File: config.mk
export PLATFORM = asap7
export DESIGN_NAME = ppi_bus_master
export DESIGN_NICKNAME = d
export VERILOG_FILES = /design/src/rtl/ppi_pkg.sv /design/src/rtl/ppi_phase_timer.sv /design/src/rtl/ppi_bus_master.sv
export SDC_FILE = /design/constraint.sdc
export NUM_CORES = 1
export LEC_CHECK = 0
export ABC_AREA = 1
export BUFFER_PORTS_ARGS = -buffer_cell BUFx2_ASAP7_75t_R
export CAP_MARGIN = 5
export CORE_MARGIN = 1
export CORE_UTILIZATION = 53
export CORNER = TC
export CTS_CLUSTER_SIZE = 30
export DETAILED_ROUTE_END_ITERATION = 8
export GPL_TIMING_DRIVEN = 0
export HOLD_SLACK_MARGIN = 8.0
export PLACE_DENSITY_LB_ADDON = 0.3
export SKIP_CTS_REPAIR_TIMING = 1
export SLEW_MARGIN = 0
export SYNTH_ARGS = -nofsm -noshare
export SYNTH_HDL_FRONTEND = slang
export SYNTH_HIERARCHICAL = 1
export SYNTH_MINIMUM_KEEP_SIZE = 0
export SYNTH_SLANG_ARGS = --single-unit
export TNS_END_PERCENT = 100
File: constraint.sdc
# times in ps, capacitances in fF
create_clock -name CLK -period 348 [get_ports CLK]
set_clock_uncertainty 15 [all_clocks]
set_input_delay 17.4 -clock CLK [delete_from_list [all_inputs] [get_ports CLK]]
set_output_delay 17.4 -clock CLK [all_outputs]
set_load 2 [all_outputs]
File: src/rtl/ppi_pkg.sv
`default_nettype none
// ============================================================================
// Module      : ppi_pkg
// Description : Shared constants and types for the 8255-style PPI bus master:
//               register addresses, control-word field positions, FSM states.
// Revision    : 1.0 - initial release
// ============================================================================
package ppi_pkg;

  // PPI register select values driven on A[1:0]
  localparam logic [1:0] ADDR_PA   = 2'b00;
  localparam logic [1:0] ADDR_PB   = 2'b01;
  localparam logic [1:0] ADDR_PC   = 2'b10;
  localparam logic [1:0] ADDR_CTRL = 2'b11;

  // Control-word fields: bit 7 selects mode-set (1) versus bit set/reset (0)
  localparam int CW_MODE_SET_BIT = 7;
  // Bit set/reset word: port C bit number in [3:1], set/clear value in bit 0
  localparam int CW_BSR_SEL_MSB  = 3;
  localparam int CW_BSR_SEL_LSB  = 1;
  localparam int CW_BSR_SET_BIT  = 0;
  // Mode-set word direction bits (1 = input)
  localparam int CW_DIR_PA_BIT   = 4;
  localparam int CW_DIR_PB_BIT   = 1;
  localparam int CW_DIR_PCL_BIT  = 0;
  localparam int CW_DIR_PCU_BIT  = 3;

  // Bus-cycle phases
  typedef enum logic [1:0] {
    IDLE   = 2'd0,
    SETUP  = 2'd1,
    STROBE = 2'd2,
    HOLD   = 2'd3
  } ppi_state_e;

endpackage
`default_nettype wire

File: src/rtl/ppi_phase_timer.sv
`default_nettype none
// ============================================================================
// Module      : ppi_phase_timer
// Description : Loadable down-counter timing each bus-cycle phase. The counter
//               stops at zero; expired is high while the count is zero.
// Revision    : 1.0 - initial release
// ============================================================================
module ppi_phase_timer #(
  parameter int CNT_W = 4
) (
  input  logic             clk,
  input  logic             rst,
  input  logic             load,
  input  logic [CNT_W-1:0] load_val,
  output logic             expired
);

  logic [CNT_W-1:0] r_count;

  // Load on phase entry, otherwise count down and rest at zero
  always_ff @(posedge clk) begin
    if (rst) begin
      r_count <= '0;
    end else if (load) begin
      r_count <= load_val;
    end else if (r_count != '0) begin
      r_count <= r_count - 1'b1;
    end
  end

  assign expired = (r_count == '0);

endmodule
`default_nettype wire

File: src/rtl/ppi_bus_master.sv
`default_nettype none
// ============================================================================
// Module      : ppi_bus_master
// Description : Turns one valid/ready request into a single PPI bus cycle
//               (CS, A, RD/WR strobe, D bus) with SETUP/STROBE/HOLD timing and
//               returns a one-cycle response, carrying read data for reads.
// Revision    : 1.0 - initial release
// ============================================================================
module ppi_bus_master
  import ppi_pkg::*;
#(
  parameter int SETUP_CYC  = 1,
  parameter int STROBE_CYC = 2,
  parameter int HOLD_CYC   = 1,
  parameter int CNT_W      = 4
) (
  input  logic       CLK,
  input  logic       RST,
  input  logic       req_valid,
  output logic       req_ready,
  input  logic       req_write,
  input  logic [1:0] req_addr,
  input  logic [7:0] req_wdata,
  output logic       rsp_valid,
  output logic [7:0] rsp_rdata,
  output logic       CS,
  output logic       RD,
  output logic       WR,
  output logic [1:0] A,
  output logic [7:0] D_out,
  output logic       D_oe,
  input  logic [7:0] D_in
);

  // Every phase length must be at least one cycle and fit the counter
  if (SETUP_CYC < 1 || STROBE_CYC < 1 || HOLD_CYC < 1 ||
      SETUP_CYC > 2**CNT_W || STROBE_CYC > 2**CNT_W || HOLD_CYC > 2**CNT_W)
  begin : g_param_check
    $error("ppi_bus_master: *_CYC must lie in 1..2**CNT_W");
  end

  // Counter reload values: a phase of N cycles counts N-1 down to 0
  localparam logic [CNT_W-1:0] SETUP_LD  = CNT_W'(SETUP_CYC - 1);
  localparam logic [CNT_W-1:0] STROBE_LD = CNT_W'(STROBE_CYC - 1);
  localparam logic [CNT_W-1:0] HOLD_LD   = CNT_W'(HOLD_CYC - 1);

  ppi_state_e       r_state;
  logic             r_write;
  logic             w_load;
  logic [CNT_W-1:0] w_load_val;
  logic             w_expired;

  ppi_phase_timer #(
    .CNT_W (CNT_W)
  ) u_timer (
    .clk      (CLK),
    .rst      (RST),
    .load     (w_load),
    .load_val (w_load_val),
    .expired  (w_expired)
  );

  // Reload the phase timer with the length of the phase being entered
  always_comb begin
    w_load     = 1'b0;
    w_load_val = '0;
    case (r_state)
      IDLE: begin
        w_load     = req_valid;
        w_load_val = SETUP_LD;
      end
      SETUP: begin
        w_load     = w_expired;
        w_load_val = STROBE_LD;
      end
      STROBE: begin
        w_load     = w_expired;
        w_load_val = HOLD_LD;
      end
      default: begin
        w_load     = 1'b0;
        w_load_val = '0;
      end
    endcase
  end

  // Bus-cycle FSM; all pin and handshake outputs are registered here so they
  // change together on the phase boundary edge
  always_ff @(posedge CLK) begin
    if (RST) begin
      r_state   <= IDLE;
      r_write   <= 1'b0;
      CS        <= 1'b1;
      RD        <= 1'b1;
      WR        <= 1'b1;
      A         <= ADDR_PA;
      D_out     <= 8'h00;
      D_oe      <= 1'b0;
      req_ready <= 1'b1;
      rsp_valid <= 1'b0;
      rsp_rdata <= 8'h00;
    end else begin
      rsp_valid <= 1'b0;
      case (r_state)
        IDLE: begin
          if (req_valid) begin
            r_state   <= SETUP;
            r_write   <= req_write;
            CS        <= 1'b0;
            A         <= req_addr;
            D_out     <= req_wdata;
            D_oe      <= req_write;
            req_ready <= 1'b0;
          end
        end
        SETUP: begin
          if (w_expired) begin
            r_state <= STROBE;
            WR      <= ~r_write;
            RD      <= r_write;
          end
        end
        STROBE: begin
          if (w_expired) begin
            r_state <= HOLD;
            WR      <= 1'b1;
            RD      <= 1'b1;
            if (!r_write) begin
              rsp_rdata <= D_in;
            end
          end
        end
        HOLD: begin
          if (w_expired) begin
            r_state   <= IDLE;
            CS        <= 1'b1;
            D_oe      <= 1'b0;
            req_ready <= 1'b1;
            rsp_valid <= 1'b1;
          end
        end
        default: begin
          r_state <= IDLE;
        end
      endcase
    end
  end

endmodule
`default_nettype wire

After elaboration in Yosys (flattened, before gate mapping):

Cells that the tools add are included.

* word-level logic and storage cells: 54
* output and inout port bits: 24
* register bits: 30

* multiplexer cells: 20
* equality and inequality tests: 7
* bitwise operators: 2
* add/sub/neg operators: 1
* reduce and logical (&&, ||, !) cells: 13

Operators with widths (count)
* one-hot mux 1 bit (2 select lines): 5
* AND reduction 3 bit: 3
* 2-to-1 mux 1 bit: 8
* 2-to-1 mux 2 bit: 4
* 2-to-1 mux 4 bit: 2
* one-hot mux 2 bit (4 select lines): 1
* != test 2 x 1 -> 1 bit, second input constant: 3
* nonzero test 2 bit: 3
* == test 2 bit, second input constant: 2
* logical NOT 4 bit: 1
* AND reduction 4 bit: 1
* nonzero test 4 bit: 1
* OR reduction 2 bit: 2
* subtractor 4 x 1 -> 4 bit, second input constant: 1
* == test 2 x 1 -> 1 bit, second input constant: 1
* logical NOT 2 bit: 1
* != test 2 bit, second input constant: 1
* NOT 1 bit: 2
* AND reduction 2 bit: 1

Depth between registers and ports, before layout:

* depth in word-level cells: 4
* gate-level depth with buffers: 11

Hierarchy:

Netlist, hierarchy kept.

Modules (own cells, without submodules)
* ppi_bus_master: cells an instance 142, area an instance 19.289 um^2, instances 1, sequential area each 7.582 um^2
* ppi_phase_timer: cells an instance 30, area an instance 3.878 um^2, instances 1, sequential area each 1.166 um^2

Worst setup path before layout:

No wires, ideal clock.

* path type: reg2reg
* from: reg u_timer.r_count[0]
* to: reg u_timer.r_count[0]
* data required time: 312.4 ps
* cell stages (with the launch flop): 12
* period minus slack after synthesis: 288.1 ps
* setup slack: 59.9 ps
* data arrival time: 252.5 ps
* path through: DFFHQNx1 > NAND2x2 > NOR2x2 > NAND2x2 > INVx1 > BUFx3 > AO21x1 > BUFx6f > INVx2 > AND2x2 > NAND2x1 > AOI21x1

* longest elaborated chain between the ends: 3
* elaborated cells on any way between the ends: 7

Ends and longest elaborated chain
* start: declaration: RTL line ppi_phase_timer.sv:18 `logic [CNT_W-1:0] r_count;`
* start signal: assignment: RTL line ppi_phase_timer.sv:25 `r_count <= load_val;`
* start signal: assignment: RTL line ppi_phase_timer.sv:27 `r_count <= r_count - 1'b1;`
* logical NOT 4 bit *: RTL line ppi_phase_timer.sv:31 `assign expired = (r_count == '0);`
* named net w_expired: RTL line ppi_bus_master.sv:51 `logic w_expired;`
* one-hot mux 1 bit (2 select lines) *: RTL line ppi_bus_master.sv:67 `case (r_state)`
* named net w_load: RTL line ppi_bus_master.sv:49 `logic w_load;`
* 2-to-1 mux 4 bit or nonzero test 2 bit (tied branches)

The timed path passes the listed nets; every way through them passes the cells marked *. The select of a mux whose other input is x is not followed.
A chain may end at the register's enable or synchronous reset.

Worst setup path after layout:

Same ends and word-level chain as after synthesis.

==> results.md <==
Status:
- The flow ran to the end, and the final reports show no timing, DRC or antenna violations.

Power and ir drop:
- The total power per unit cell area is 15900 mW/mm^2.
- The static leakage power is 28.7 nW.
- IR analysis of the VDD net gives a maximum drop of roughly 4.3 mV.
- The overall power consumption is about 0.52 mW.

Timing:
- On the final layout, the worst hold slack is between 10 and 15 ps.
- The minimum setup slack in the final design is approximately 32 ps.
- The transition at the pin with the smallest max-transition slack is 62.4 ps.
- Setup repair after global routing left no endpoint under its margin.
- The total negative setup slack is 0 ps.
- The count of final hold-check violations is 0.
- The max-slew violation total from the final report is 0.
- The worst slew margin relative to its limit is around four fifths.
- Static timing analysis puts the maximum clock frequency at roughly 3200 MHz.
- The final period demand of the worst path is between 300 and 400 ps.
- The share of the clock period used by the worst path is 90.9%.
- Setup violations remaining at the end of the flow were counted as 0.

Finish:
- The combined flip-flop and latch cell area is 8.75 sq um.
- The share of cells above drive strength 1 is 49.8%.
- At the end of the flow, the number of nets in the layout was 304.
- The layout has between 150 and 200 filler cells.
- For this run, the share of the core covered by cells in the final layout is between 70 and 80%.
- The multi-input gate area in the final layout is between 10 and 15 sq um.
- The diode insertion count for antenna repair is 0.
- The signed area change from the synthesized netlist to the final layout is 41.5%.

Floorplanning:
- The x dimension of the die is about 8.6 microns.
- Measured along the y axis, the die boundary spans between 8 and 9 microns.
- The number of ports placed on the die boundary is 46.
- In this run the core area contains 24 standard-cell rows.
- The effective utilization at floorplan is 54.7%.
- The die outline area is roughly 74 sq um.
- The placeable core area is roughly 42 sq um.

Placed design:
- The congestion estimate from routability-driven global placement came to around 0.51.
- Prior to clock tree synthesis, the placed netlist has a worst setup slack of 46.6 ps.
- Detailed placement ended at an HPWL of 279 microns.
- In this run the tool buffered the top-level ports with between 40 and 50 buffer cells.

Setup path:
- The number of buffers and inverters on the critical path is 5.
- The largest individual stage delay along the critical path comes from the cell DFFHQNx1_ASAP7_75t_R.
- Along the worst path, the maximum fanout reaches 8.
- The critical path goes through NAND2x2, NOR2x2, NAND2x2, INVx1, BUFx3, AO21x1, BUFx6f, INVx2, AND2x2, NAND2x1, AOI21x1, BUFx2.
- At the worst endpoint, the arrival time is 343 ps.
- The worst setup path startpoint is u_timer/r_count[0]$_SDFFE_PP0P_.
- The launching point of the worst reg2reg path is u_timer/r_count[0]$_SDFFE_PP0P_.
- The family of cells with the greatest summed delay on the critical path is simple AND/OR/NAND/NOR gates.
- Counting buffers and inverters, the worst setup path is 12 cells deep.
- The largest single stage delay on the critical path is a little under 70 ps.
- The register-to-register setup slack is 32 ps.
- In this run the critical register-to-register path is captured at u_timer/r_count[0]$_SDFFE_PP0P_.
- The dominant cell type by count on the critical path is NAND2x2_ASAP7_75t_R.
- The worst endpoint required time is 375 ps.
- The critical path capture point type is a flip-flop.
- STA classifies the critical path startpoint as a flip-flop.
- The type of the worst setup path is reg2reg.
- Following the worst setup path forward leads to its endpoint at u_timer/r_count[0]$_SDFFE_PP0P_.
- The number of cells on the worst reg-to-reg path is 12.

Clock network:
- In this run, CTS created clock tree buffers numbering 5.
- The maximum buffer depth of the clock tree is 2.
- The depth of the CTS H-tree is 2.
- The clock transition at the registers of the reported paths is 29 ps.
- The clock tree from TritonCTS is done.
- The count of clock tree sinks is 30.
- The cell at the root of the clock tree is BUFx2_ASAP7_75t_R.
- The clock latency of the later-clocked register in the worst-skew pair is just over 50 ps.

Logic synthesis:
- The most used flip-flop cell after synthesis is DFFHQNx1_ASAP7_75t_R.
- The proportion of netlist area held by the largest area contributor is between 30% and 40%.
- The fraction of the yosys area taken by sequential cells is 37.8%.
- A synthesized cell averages 0.135 sq um.
- By area the synthesized netlist is led by DFFHQNx1_ASAP7_75t_R (38%), AOI21x1_ASAP7_75t_R (13%), OAI21x1_ASAP7_75t_R (7.0%), NAND3x1_ASAP7_75t_R (6.2%), INVx1_ASAP7_75t_R (5.9%).
- The async set or reset register ratio after synthesis is 0%.
- The most frequent cell after synthesis is INVx1_ASAP7_75t_R.
- Sorting the synthesized cells by how often they occur yields INVx1_ASAP7_75t_R (31), DFFHQNx1_ASAP7_75t_R (30), AOI21x1_ASAP7_75t_R (25), OAI21x1_ASAP7_75t_R (14), AO21x1_ASAP7_75t_R (12).
- During synthesis, Yosys emitted a total of 33 warnings.
- The total of flip-flops plus latches after synthesis is 30.
- DFFHQNx1_ASAP7_75t_R takes more of the synthesized area than any other cell.
- Synthesis produced between 150 and 200 cells.
- In this run the cell area of the synthesized design comes to 23.2 sq um.
- The unique cell type count in the Yosys netlist is 25.

Flow run:
- The tool flagged a number of max-cap violations equal to 0.

Detailed routing:
- The number of routed nets with antenna violations is 0.
- The routed design uses about 30 microns of M4 wire.
- The per-cell routed wire length is ~1.3 microns.
- Detailed routing placed a total of between 200 and 250 microns of wire on M3.
- Summing over every cut layer, the via total after detailed routing is 1716.
- In the routed design, unresolved DRC markers number 0.
- In the routed layout, each cell is associated on average with a via count of just over 5.
- For this block, the initial DRC count from the detailed router was 26.
- For this block, wires on M2 add up to between 100 and 150 microns.
- Wires add up to approximately 420 microns.
- Before antenna repair, the detailed router went through 2 iterations.

Global routing:
- The global router's overall resource usage is 6.42%.
- The first global-routing pass estimated 608 microns of wire.
- The via count of the first global-routing pass was ~1500.
- The sum of overflow across all layers after global routing is 0.
- Entering global routing, the biggest net connects 11 pins.

Min path:
- The min-delay analysis places its worst path in the category in2reg.
[metal layers]
metal | global-route usage [%] | share of wire [%] | vias up
M7 | 0 | 0 | -
M6 | 0 | 0 | 0
M5 | 3.33 | 7.3 | 0
M4 | 3.89 | 7.1 | 34
M3 | 11.9 | 50 | 74
M2 | 12.5 | 35 | 857
M1 | - | - | 751
[power breakdown]
| group | switching, mW | internal, mW |
|---|---|---|
| combinational | 0.156 | 0.130 |
| clock | 0.0352 | 0.0345 |
| sequential | 0.0181 | 0.146 |
| total | 0.209 | 0.311 |
[worst min-delay path by stage]
stage	slack, ps	start	to	cells past startpoint
after floorplan	-3	RST	u_timer/r_count[0]$_SDFFE_PP0P_	1
after global placement	18	RST	u_timer/r_count[0]$_SDFFE_PP0P_	2
after detailed placement	18	RST	u_timer/r_count[0]$_SDFFE_PP0P_	2
after CTS	-40	RST	u_timer/r_count[0]$_SDFFE_PP0P_	2
after global routing	9	D_in[4]	rsp_rdata[4]$_SDFFE_PP0P_	5
final	11	D_in[7]	rsp_rdata[7]$_SDFFE_PP0P_	5
[final cells by class]
class	count	area share (%)
buffer	12	5.60
inverter	33	4.67
sequential	30	26.7
clock buffer	8	2.31
tap	48	4.27
tie	3	0.400
multi-input combinational	96	33.6
timing repair buffer	101	22.5
[stage by stage]
step	instance area [sq um]	cells
floorplan	23.3	174
global placement	27.9	267
detailed placement	27.9	267
CTS	28.7	275
global route	32.8	331
finish	32.8	331
[worst register-to-register path, stage delays in order (launching register included)]
cell	delay (ps)
DFFHQNx1_ASAP7_75t_R	68
NAND2x2_ASAP7_75t_R	26
NOR2x2_ASAP7_75t_R	18
NAND2x2_ASAP7_75t_R	19
INVx1_ASAP7_75t_R	12
BUFx3_ASAP7_75t_R	25
AO21x1_ASAP7_75t_R	27
BUFx6f_ASAP7_75t_R	22
INVx2_ASAP7_75t_R	13
AND2x2_ASAP7_75t_R	21
NAND2x1_ASAP7_75t_R	10
AOI21x1_ASAP7_75t_R	12
BUFx2_ASAP7_75t_R	19
[kinds of logic (layout without fill, tap and decap cells)]
| group | after synthesis | in the layout | share of synthesized area, % |
|---|---|---|---|
| flops | 30 | 30 | 37.8 |
| simple gates | 39 | 39 | 20.2 |
| compound gates | 55 | 55 | 25.9 |
| buf+inv | 45 | 154 | 14.5 |
| xor+xnor | 2 | 2 | 1.38 |
| other cells | 1 | 3 | 0.189 |
[registers in the layout, summed over array words and instances, names as in the netlist]
| signal | cells |
|---|---|
| D_out | 8 |
| rsp_rdata | 8 |
| u_timer/r_count | 4 |
| A | 2 |
| r_state | 2 |
| CS | 1 |
| D_oe | 1 |
| RD | 1 |
| WR | 1 |
| r_write | 1 |
| rsp_valid | 1 |
[cell usage in the layout (no fill, tap or decap), drive strengths merged]
cell type and count:
INV 33, OAI21 14, DFFHQN 30, AND2 4, OA21 4, NAND2 10, AOI21 25, AO21 12
TIELO 3, AND3 1, NOR2 13, XOR2 2, BUF 121, OR2 1, NAND3 10
Note: power is estimated with default switching activity, not from simulation.
